--- src/rtl/timer_counter.sv ---
// Counting core of the timer IP: 2^N prescaler, 64-bit up-counter with split
// software loads, and a debug-halt state that freezes counter and prescaler.
module timer_counter #(
  parameter int CNT_W   = 64,
  parameter int DIV_MAX = 8,
  parameter int PS_W    = 8
) (
  input  logic             clk,
  input  logic             rst,
  input  logic             timer_en,
  input  logic             div_en,
  input  logic [3:0]       div_val,
  input  logic             dbg_mode,
  input  logic             halt_req,
  input  logic             ld_lo,
  input  logic             ld_hi,
  input  logic [31:0]      ld_data,
  output logic [CNT_W-1:0] cnt_value,
  output logic             cnt_tick,
  output logic             cnt_ovf,
  output logic             halt_ack
);

  typedef enum logic [1:0] {IDLE, RUN, HALT} state_e;

  state_e           state_q, state_d;
  logic [CNT_W-1:0] cnt_q, cnt_d;
  logic [PS_W-1:0]  ps_q, ps_d;
  logic             tick_q, tick_d;
  logic             ovf_q, ovf_d;
  logic             ack_q, ack_d;
  logic             div_en_q, div_en_d;
  logic [3:0]       div_val_q, div_val_d;

  logic             halt;
  logic             div_chg;
  logic [3:0]       div_n;
  logic [PS_W:0]    ps_pow;
  logic [PS_W:0]    ps_full;
  logic [PS_W-1:0]  ps_mask;
  logic [PS_W-1:0]  ps_eff;
  logic             ps_hit;
  logic             inc;
  logic             ld;
  logic             clr;

  // Terminal prescaler value for the effective exponent; zero when the
  // prescaler is bypassed so every RUN cycle hits.
  always_comb begin
    div_n   = (div_val > 4'(DIV_MAX)) ? 4'(DIV_MAX) : div_val;
    ps_pow  = (PS_W+1)'(1) << div_n;
    ps_full = ps_pow - (PS_W+1)'(1);
    ps_mask = (div_en && (div_val != 4'd0)) ? ps_full[PS_W-1:0] : '0;
  end

  // A config change restarts the phase in the very cycle the new value is seen.
  assign div_chg = (div_en != div_en_q) || (div_val != div_val_q);
  assign ps_eff  = div_chg ? '0 : ps_q;
  assign ps_hit  = (ps_eff == ps_mask);
  assign halt    = dbg_mode & halt_req;
  assign ld      = ld_lo | ld_hi;

  always_comb begin
    state_d = state_q;
    case (state_q)
      IDLE:    if (timer_en) state_d = RUN;
      RUN:     if (!timer_en) state_d = IDLE;
               else if (halt) state_d = HALT;
      HALT:    if (!timer_en) state_d = IDLE;
               else if (!halt) state_d = RUN;
      default: state_d = IDLE;
    endcase
  end

  // Counting is gated by the next state so a halt request freezes at once
  // and the enabling edge already counts.
  always_comb begin
    inc  = 1'b0;
    ps_d = ps_q;
    case (state_d)
      RUN: begin
        inc  = ps_hit;
        ps_d = ps_hit ? '0 : ps_eff + PS_W'(1);
      end
      HALT:    ps_d = ps_eff;
      default: ps_d = '0;
    endcase
  end

  assign clr = (state_q == RUN) && (state_d == IDLE);

  always_comb begin
    cnt_d  = cnt_q;
    tick_d = 1'b0;
    ovf_d  = 1'b0;
    if (clr) begin
      cnt_d = '0;
    end else if (ld) begin
      if (ld_lo) cnt_d[31:0]       = ld_data;
      if (ld_hi) cnt_d[CNT_W-1:32] = ld_data;
    end else if (inc) begin
      cnt_d  = cnt_q + CNT_W'(1);
      tick_d = 1'b1;
      ovf_d  = &cnt_q;
    end
  end

  assign ack_d     = (state_d == HALT);
  assign div_en_d  = div_en;
  assign div_val_d = div_val;

  always_ff @(posedge clk or posedge rst) begin
    if (rst) begin
      state_q   <= IDLE;
      cnt_q     <= '0;
      ps_q      <= '0;
      tick_q    <= 1'b0;
      ovf_q     <= 1'b0;
      ack_q     <= 1'b0;
      div_en_q  <= 1'b0;
      div_val_q <= 4'd0;
    end else begin
      state_q   <= state_d;
      cnt_q     <= cnt_d;
      ps_q      <= ps_d;
      tick_q    <= tick_d;
      ovf_q     <= ovf_d;
      ack_q     <= ack_d;
      div_en_q  <= div_en_d;
      div_val_q <= div_val_d;
    end
  end

  assign cnt_value = cnt_q;
  assign cnt_tick  = tick_q;
  assign cnt_ovf   = ovf_q;
  assign halt_ack  = ack_q;

endmodule
--- config.mk ---
export PLATFORM = ihp-sg13g2
export DESIGN_NAME = timer_counter
export DESIGN_NICKNAME = d
export VERILOG_FILES = /design/src/rtl/timer_counter.sv
export SDC_FILE = /design/constraint.sdc
export NUM_CORES = 1
export LEC_CHECK = 0
export BUFFER_PORTS_ARGS = -buffer_cell sg13g2_buf_2
export CAP_MARGIN = 15
export CORE_UTILIZATION = 40
export CTS_CLUSTER_SIZE = 8
export DETAILED_ROUTE_END_ITERATION = 8
export SYNTH_ARGS = -nofsm -noshare
export SYNTH_HDL_FRONTEND = slang
export SYNTH_SLANG_ARGS = --single-unit
--- constraint.sdc ---
create_clock -name clk -period 1.96 [get_ports clk]
set_input_delay 0.098 -clock clk [delete_from_list [all_inputs] [get_ports clk]]
set_output_delay 0.098 -clock clk [all_outputs]
set_load 0.02 [all_outputs]
; ---- Word level (Yosys, flattened, before mapping)
; Cells that the tools add are included.
[classes]
n_shift = 1
muxes = 23
add_sub_neg = 3
n_eq_ne = 9
bitwise_logic = 2
order_cmp = 1
reduce_logical = 10
[op_table]
columns = operator, n
row1 = 64-bit two-way mux, 3
row2 = 64-bit by 1-bit adder with 64-bit output (second input constant), 1
row3 = 32-bit two-way mux, 2
row4 = 64-bit AND reduction, 1
row5 = 8-bit two-way mux, 3
row6 = 8-bit case mux with 2 select lines, 1
row7 = 2-bit two-way mux, 5
row8 = 8-bit by 1-bit adder with 8-bit output (second input constant), 1
row9 = 8-bit == test, 1
row10 = 1-bit by 4-bit left shift with 8-bit output (first input constant), 1
row11 = 8-bit by 1-bit subtractor with 8-bit output (second input constant), 1
row12 = 1-bit two-way mux, 7
row13 = 3-bit by 2-bit inequality test with 1-bit output (second input constant), 2
row14 = 2-bit case mux with 3 select lines, 1
row15 = 2-bit by 1-bit == test with 1-bit output (second input constant), 2
row16 = 2-bit == test (second input constant), 2
row17 = 4-bit > comparator (second input constant), 1
row18 = 2-bit zero test, 2
row19 = 4-bit two-way mux, 1
row20 = 4-bit inequality test, 1
row21 = 2-bit AND reduction, 2
row22 = 4-bit nonzero test, 1
row23 = 3-bit nonzero test, 1
row24 = 1-bit logical AND, 2
row25 = 4 further kinds, 4
[word_totals]
elab_cells = 58
out_inout_bits = 67
in_bits = 44
register_bits = 82

; ---- Logic depth before layout (Yosys ltp)
; Gate-level depths: netlist (run 1).
[logic_depth]
word_depth = 10
ltp_mapped = 12
ltp_nobuf = 8

; ---- Worst setup path before layout (run 1)
; Ideal clock, no wire load.
[synth_timing]
path_type = register -> register
startpoint = register cnt_q[1], in the netlist cnt_value[1]
endpoint = register cnt_q[28], in the netlist cnt_value[28]
arrival_time_ns = 1.578
synth_period_minus_slack_ns = 1.716
n_path_buf = 3
stages_incl_launch_ff = 12
required_time_ns = 1.822
setup_time_ns = 0.138
slack_ns = 0.244
cell_sequence = dfrbpq_1 > nand4_1 > nor3_2 > and4_1 > buf_2 > and2_1 > buf_1 > and3_1 > buf_1 > a21oi_1 > nand2b_1 > a221oi_1
[synth_between]
elab_chain_len = 4
[synth_lines]
columns = element, line
row1 = "start, declared", 27  ; logic [CNT_W-1:0] cnt_q, cnt_d;
row2 = "start signal, assigned", 124  ; cnt_q <= cnt_d;
row3 = 64-bit by 1-bit adder with 64-bit output, 102  ; cnt_d = cnt_q + CNT_W'(1);
row4 = 64-bit two-way mux, 101  ; end else if (inc) begin
row5 = 64-bit two-way mux, 98  ; end else if (ld) begin
row6 = 64-bit two-way mux, 96  ; if (clr) begin
; Every way passes these cells. The select of a mux whose other input is x is not followed.
; A chain may end at the register's enable or synchronous reset.

; ---- Worst setup path after layout (run 1)
[layout_timing]
startpoint = input port div_val[3]
endpoint = register cnt_q[2], in the netlist cnt_value[2]
[layout_between]
elab_chain_len = 9
elab_cells_between_ends = 14
classes_between = add/sub (1) / order compare (1) / eq/ne (2) / shift (1) / mux (4) / reduce/logical (5)
[layout_lines]
columns = element, line
row1 = "start, declared", 12  ; input logic [3:0] div_val,
row2 = 4-bit > comparator, 50  ; div_n = (div_val > 4'(DIV_MAX)) ? 4'(DIV_MAX) : div_val;
row3 = 4-bit two-way mux, 50
row4 = 1-bit by 4-bit left shift with 8-bit output, 51  ; ps_pow = (PS_W+1)'(1) << div_n;
row5 = 8-bit by 1-bit subtractor with 8-bit output, 52  ; ps_full = ps_pow - (PS_W+1)'(1);
row6 = 8-bit two-way mux, 53  ; ps_mask = (div_en && (div_val != 4'd0)) ? ps_full[PS_W-1:0] : '0;
row7 = 8-bit == test (*), 59  ; assign ps_hit = (ps_eff == ps_mask);
row8 = 1-bit two-way mux (*), 80  ; case (state_d)
row9 = 3-bit nonzero test (no source line) (*), n/a
row10 = 2-bit AND reduction (no source line) (*), n/a
; Every way passes the cells marked *; elsewhere a longest branch is shown, timed or not.

==> results of run 1 <==
through the flow:
step                std cells  utilization [%]  total power (uW)  area (um2)
detailed placement        818             45.7              3330       10700
global route              882             51.6              5370       12100
global placement          818             45.7              3310       10700
CTS                       861             50.1              5170       11700
finish                    882             51.6              5170       12100
floorplan                 683                -              3010        9610
routing by layer:
metal,global-route usage (%),vias to the layer above,part of all wire (%)
Metal1,-,2889,-
Metal2,22.6,2713,50
Metal3,14.7,231,44
Metal4,0.507,6,5.3
Metal5,0,-,0.17
what timing repair did:
item | 4_1_cts | 5_1_grt
hold endpoints to repair | 13 | 12
resized for setup | 0 | 21
setup buffers | 0 | 10
setup endpoints to repair | 0 | 43
hold buffers | 11 | 11
worst max-delay path, cell delays in order:
cell,delay (ns)
dlygate4sd3_1,0.38
buf_8,0.09
xnor2_1,0.09
nand3_1,0.17
buf_2,0.13
nor4_2,0.12
a22oi_1,0.14
nor4_2,0.17
buf_4,0.14
a21oi_1,0.07
buf_4,0.11
buf_1,0.14
a21o_1,0.14
a22oi_1,0.09
final timing paths:
kind / endpoint / slack (ns) / cells after the start
min: cnt_value[5] / 0.03 / 3
min in group asynchronous: cnt_value[16] / 0.16 / 2
max: cnt_value[2] / 0.06 / 14
max in group asynchronous: cnt_value[11] / 1.24 / 4
min reg2reg: cnt_value[11] / 0.30 / 2
max reg2reg: cnt_value[2] / 0.12 / 12
report_power, final:
group | switching, uW | internal (uW)
Combinational | 456 | 294
Clock | 567 | 1250
Sequential | 143 | 2460
Total | 1170 | 4000
final cells by class:
type                    instances  area, um2  area share (%)
clock inverters                15       81.6           0.677
flip-flops and latches         81       3970            32.9
inverters                      40        218            1.80
clock buffers                  17        749            6.21
multi-input cells             513       4960            41.1
repair buffers                216       2090            17.3
synth_stat cells, drive strengths merged:
cell type  instances
or4                1
xnor2              4
o21ai            102
nand2             63
and2              22
nand4             22
xor2               4
inv               40
nand2b             7
nor3              20
a221oi             7
nor4               9
mux2               1
or2               13
nor2              46
a21oi             68
and4               8
dfrbpq            81
buf               49
and3              18
a21o              12
a22oi             45
nand3             18
nor2b             21
nand3b             2
state kept, by name, indices dropped and copies added (netlist names):
signal	flops
cnt_ovf	1
cnt_tick	1
cnt_value	64
div_en_q	1
div_val_q	4
halt_ack	1
ps_q	8
state_q	1
cell families (layout without fill, tap and decap cells):
| group | count (synthesis) | in the layout | share of synthesized area (%) |
|---|---|---|---|
| AO/OA/AOI/OAI | 234 | 234 | 23.8 |
| AND/OR/NAND/NOR | 270 | 270 | 25.8 |
| multiplexers | 1 | 1 | 0.189 |
| XOR/XNOR | 8 | 8 | 1.21 |
| buffers and inverters | 89 | 288 | 7.73 |
| flip-flops | 81 | 81 | 41.3 |
==> results by group, run 1 <==
Final layout
  • Antenna diodes: 0
  • Final #Nets: 913
  • Layout cell share with drive strength beyond 1: 18.6%
  • Fill count: 1,373
  • Most frequent cells in the layout: buf_2, o21ai_1, dfrbpq_1
  • Most common cell after layout, fill and taps aside: buf_2
  • Layout area overhead: 25.6%

Setup path
  • Crit. End Element: register
  • Worst Setup Start Kind: input port
  • Worst Setup SP: div_val[3]
  • Required time of the worst setup path: 2.14 ns
  • Start of the worst register-to-register path: div_en_q
  • Path type of the worst setup path: in2reg
  • Worst Path Arrival: 2.08 ns
  • Critical path fanouts, max: 8

Placed design
  • Input/output buffers: 110
  • Setup Slack @ Placement: 0.0920 ns
  • Gpl congestion: 0.516
  • Detail Placement HPWL: 20,000 um

Floorplan
  • Rows: 40
  • Initial core utilization: 41.1%
  • Number of well taps: 0
  • Ports: 111
  • CORE AREA: 23,400 um2
  • Die Wd: 190 um
  • Die height: 190 um
  • Die ar.: 36,100 um2

Clock tree
  • Clock transition at the registers of the reported paths: 0.03 ns
  • Clk buf depth: 2
  • Clock Latency Late Sink: 0.31 ns
  • CTS Sinks: 81
  • CTS Root Cell: buf_8
  • CTS HTree Levels: 4
  • CTS tree: done
  • TritonCTS Buffers: 17

STA
  • Tcrit/Tclk final: 97.1%
  • Hold violation count in the final report: 0
  • Slew @ Worst Pin: 0.398 ns
  • Final Max Slew Viols: 0
  • RSZ-0062 raised after global routing: true
  • Final worst slack: 0.0559 ns
  • Max-fanout violation count: 1
  • F_max: 525 MHz
  • Post-Route Setup TNS: 0 ns
  • Fin crit period: 1.90 ns
  • Max-slew headroom: 84.1%
  • Endpoints failing setup: 0
  • Max Clock Skew: 0.0201 ns
  • Hold WS: 0.0251 ns

Detailed routing
  • Metal3 WL post-DR: 11,100 um
  • Via/cell ratio: 6.62
  • Metal2 Wirelength: 12,500 um
  • Wire per inst: 28.3 um
  • DRC viols: 0
  • Metal4 layer wire length in the routed design: 1330 um
  • DRT antenna net count: 0
  • Routed wire length: 25,000 um
  • Pre-Repair DR Iteration Count: 6
  • Vias: 5,839
  • Initial DRC count: 471

Synthesis
  • Synth top area share: 41.3%
  • Register area share after synthesis: 41.3%
  • Syn nets: 727
  • Syn Inst Count: 683
  • Syn. warnings: 1
  • Mapped cell area: 9610 um2
  • Synth top area cells: dfrbpq_1, o21ai_1, a21oi_1
  • Synthesized flop and latch total: 81
  • Synth area leader: dfrbpq_1
  • Avg Cell Area, Syn: 14.1 um2
  • Post-synth cell types: 32

Global route
  • Vias in the first global route: 5,620
  • Overall routing resource usage: 9.21%
  • First-pass GRT wire length: 38,000 um
  • Total grt overflow: 0
  • Largest net degree at the start of global routing: 17
  • Initial antenna violation count: 0

Power
  • Leakage power: 0.775 uW
  • Max VDD drop: 7.96 mV
  • PwrDens: 428 nW/um2

Flow run
  • Max-Cap Viols: 0

Outcome
  • Status: finished, violations left
  • Failing checks: max-fanout violations

Hold path
  • Hold_sp: ld_data[5]
  • Hold Path Class: in2reg
Note: power is estimated with default switching activity, not from simulation.
==> run 2: changes to the inputs <==
--- a/config.mk
+++ b/config.mk
@@ -7,9 +7,11 @@
 export LEC_CHECK = 0
 export BUFFER_PORTS_ARGS = -buffer_cell sg13g2_buf_2
 export CAP_MARGIN = 15
+export CORE_MARGIN = 17
 export CORE_UTILIZATION = 40
 export CTS_CLUSTER_SIZE = 8
 export DETAILED_ROUTE_END_ITERATION = 8
+export SKIP_CTS_REPAIR_TIMING = 1
 export SYNTH_ARGS = -nofsm -noshare
 export SYNTH_HDL_FRONTEND = slang
 export SYNTH_SLANG_ARGS = --single-unit
==> run 2 against run 1 <==
Effect of this change: the flow still finishes with violations (max-fanout violations); sequential share of layout area rose by 0.69 points; sequential power barely moved; clock power barely moved; largest cell class unchanged; critical path type is now reg2reg; via count fell by 1.6%; hold slack got worse by 0.0095 ns.
==> results by group, run 2 (synthesis results as in run 1) <==
Floorplan
  • Die Wd: 189 um (-0.53%)
  • Die height: 189 um (-0.53%)
  • Die ar.: 35,700 um2 (-1.0%)
  • CORE AREA: 23,400 um2 (unchanged)
  • Ports: 111 (unchanged)
  • Rows: 40 (unchanged)
  • Initial core utilization: 41.1% (unchanged)
  • Number of well taps: 0 (unchanged)

Setup path
  • Worst-path cell chain: xor2_1 -> nor2_1 -> a22oi_1 -> a221oi_1 -> nor4_2 -> buf_2 -> a21oi_1 -> buf_4 -> buf_1 -> buf_1 -> o21ai_1 -> o21ai_1
  • CP top delay family: compound AO/OA/AOI/OAI gates
  • Required time of the worst setup path: 2.14 ns (about the same)
  • Worst Setup Start Kind: register
  • Critical path fanouts, max: 8 (unchanged)
  • Path type of the worst setup path: reg2reg
  • Crit. End Element: register
  • Slowest stage delay, CP: 0.20 ns (-0.18 ns)
  • Worst Path Arrival: 2.02 ns (-0.06 ns)
  • WP buf/inv: 4 (-2)
  • Worst path slowest cell: a221oi_1

Power
  • Leakage power: 0.787 uW (+1.5%)
  • PwrDens: 436 nW/um2 (+1.9%)
  • Max VDD drop: 6.39 mV (-20%)

Final layout
  • Most common cell after layout, fill and taps aside: buf_2
  • Final core area utilization: 50.6% (-1.1 points)
  • Final #Nets: 905 (-0.88%)
  • Final Non-Filler Cells: 874 (-0.91%)
  • Antenna diodes: 0 (unchanged)
  • Largest register FFs: 64 (unchanged)
  • Layout area overhead: 23.0%
  • Fill count: 1,389 (+1.2%)
  • Layout cell share with drive strength beyond 1: 16.9% (-1.7 points)
  • Most frequent cells in the layout: buf_2, o21ai_1, dfrbpq_1

Flow run
  • Max-Cap Viols: 0 (unchanged)

STA
  • Max Clock Skew: 0.0163 ns (-0.00382 ns)
  • RSZ-0062 raised after global routing: false
  • Fin crit period: 1.84 ns (-0.0677 ns)
  • Max-fanout violation count: 1 (unchanged)
  • Endpoints failing setup: 0 (unchanged)
  • Hold WS: 0.0156 ns (-0.00946 ns)
  • Tcrit/Tclk final: 93.7% (-3.5 points)
  • Slew @ Worst Pin: 0.432 ns (+0.0341 ns)
  • Final Max Slew Viols: 0 (unchanged)
  • Post-Route Setup TNS: 0 ns (unchanged)
  • Max-slew headroom: 82.8% (-1.4 points)
  • Final worst slack: 0.124 ns (+0.0677 ns)
  • F_max: 545 MHz (+3.7%)
  • Hold violation count in the final report: 0 (unchanged)

Placed design
  • Dpl cells: 828 (+1.2%)
  • Setup Slack @ Placement: 0.0766 ns (-0.0153 ns)
  • Gpl congestion: 0.523 (+1.3%)
  • Input/output buffers: 110 (unchanged)
  • Detail Placement HPWL: 20,100 um (+0.63%)

Global route
  • Largest net degree at the start of global routing: 17 (unchanged)
  • First-pass GRT wire length: 38,000 um (about the same)
  • Vias in the first global route: 5,457 (-2.9%)
  • Initial antenna violation count: 0 (unchanged)
  • Total grt overflow: 0 (unchanged)
  • Overall routing resource usage: 9.29% (+0.078 points)

Detailed routing
  • Wire per inst: 28.6 um (+0.79%)
  • DRC viols: 0 (unchanged)
  • Initial DRC count: 427 (-9.3%)
  • Routed wire length: 25,000 um (-0.13%)
  • Vias: 5,745 (-1.6%)
  • Pre-Repair DR Iteration Count: 5 (-1)
  • DRT antenna net count: 0 (unchanged)
  • Via/cell ratio: 6.57 (-0.71%)

Clock tree
  • CTS Root Cell: buf_8
  • Clock Latency Late Sink: 0.31 ns (about the same)
  • CTS Sinks: 81 (unchanged)
  • CTS HTree Levels: 4 (unchanged)
  • Clk buf depth: 2 (unchanged)
  • TritonCTS Buffers: 17 (unchanged)
  • CTS tree: done
  • Clock transition at the registers of the reported paths: 0.03 ns (about the same)

Hold path
  • Hold Path Class: in2reg

Outcome
  • Failing checks: max-fanout violations
  • Status: finished, violations left
## run 2: worst reg2reg max path: stages (launching register included)
cell	delay (ns)
dfrbpq_1	0.17
xor2_1	0.12
nor2_1	0.19
a22oi_1	0.14
a221oi_1	0.20
nor4_2	0.10
buf_2	0.13
a21oi_1	0.10
buf_4	0.14
buf_1	0.16
buf_1	0.14
o21ai_1	0.09
o21ai_1	0.04
## run 2: layer usage
| metal | track usage (%) | wire length, um |
|---|---|---|
| Metal2 | 24.0 | 12700 |
| Metal3 | 14.2 | 10900 |
| Metal4 | 0.0249 | 1320 |
| Metal5 | 0 | 50 |
## run 2: path summary, 6_finish.rpt
path / from / endpoint / slack, ns / cells past startpoint
min: timer_en / halt_ack / 0.02 / 2
max: div_val_q[2] / cnt_value[37] / 0.12 / 12
max reg2reg: div_val_q[2] / cnt_value[37] / 0.12 / 12
max in group asynchronous: rst / cnt_value[57] / 1.25 / 4
min in group asynchronous: rst / ps_q[1] / 0.15 / 2
min reg2reg: cnt_value[19] / cnt_value[19] / 0.31 / 2
## run 2: where the power goes
group,switching (uW),total (uW),internal [uW]
Sequential,144,2600,2460
Combinational,452,730,278
Clock,578,1820,1250
## run 2: area by class of cell
class	count	area [um2]	share of cell area (%)
clock buffer	17	749	6.34
multi-input combinational	513	4910	41.6
timing repair buffer	208	1890	16.0
sequential	81	3970	33.6
inverter	40	218	1.84
clock inverter	15	81.6	0.691
## run 2: through the flow
stage	area [um2]	power, uW
after CTS	11600	5160
after detailed placement	10700	3330
after global placement	10700	3310
final	11800	5160
after floorplan	9610	3010
after global routing	11800	5340
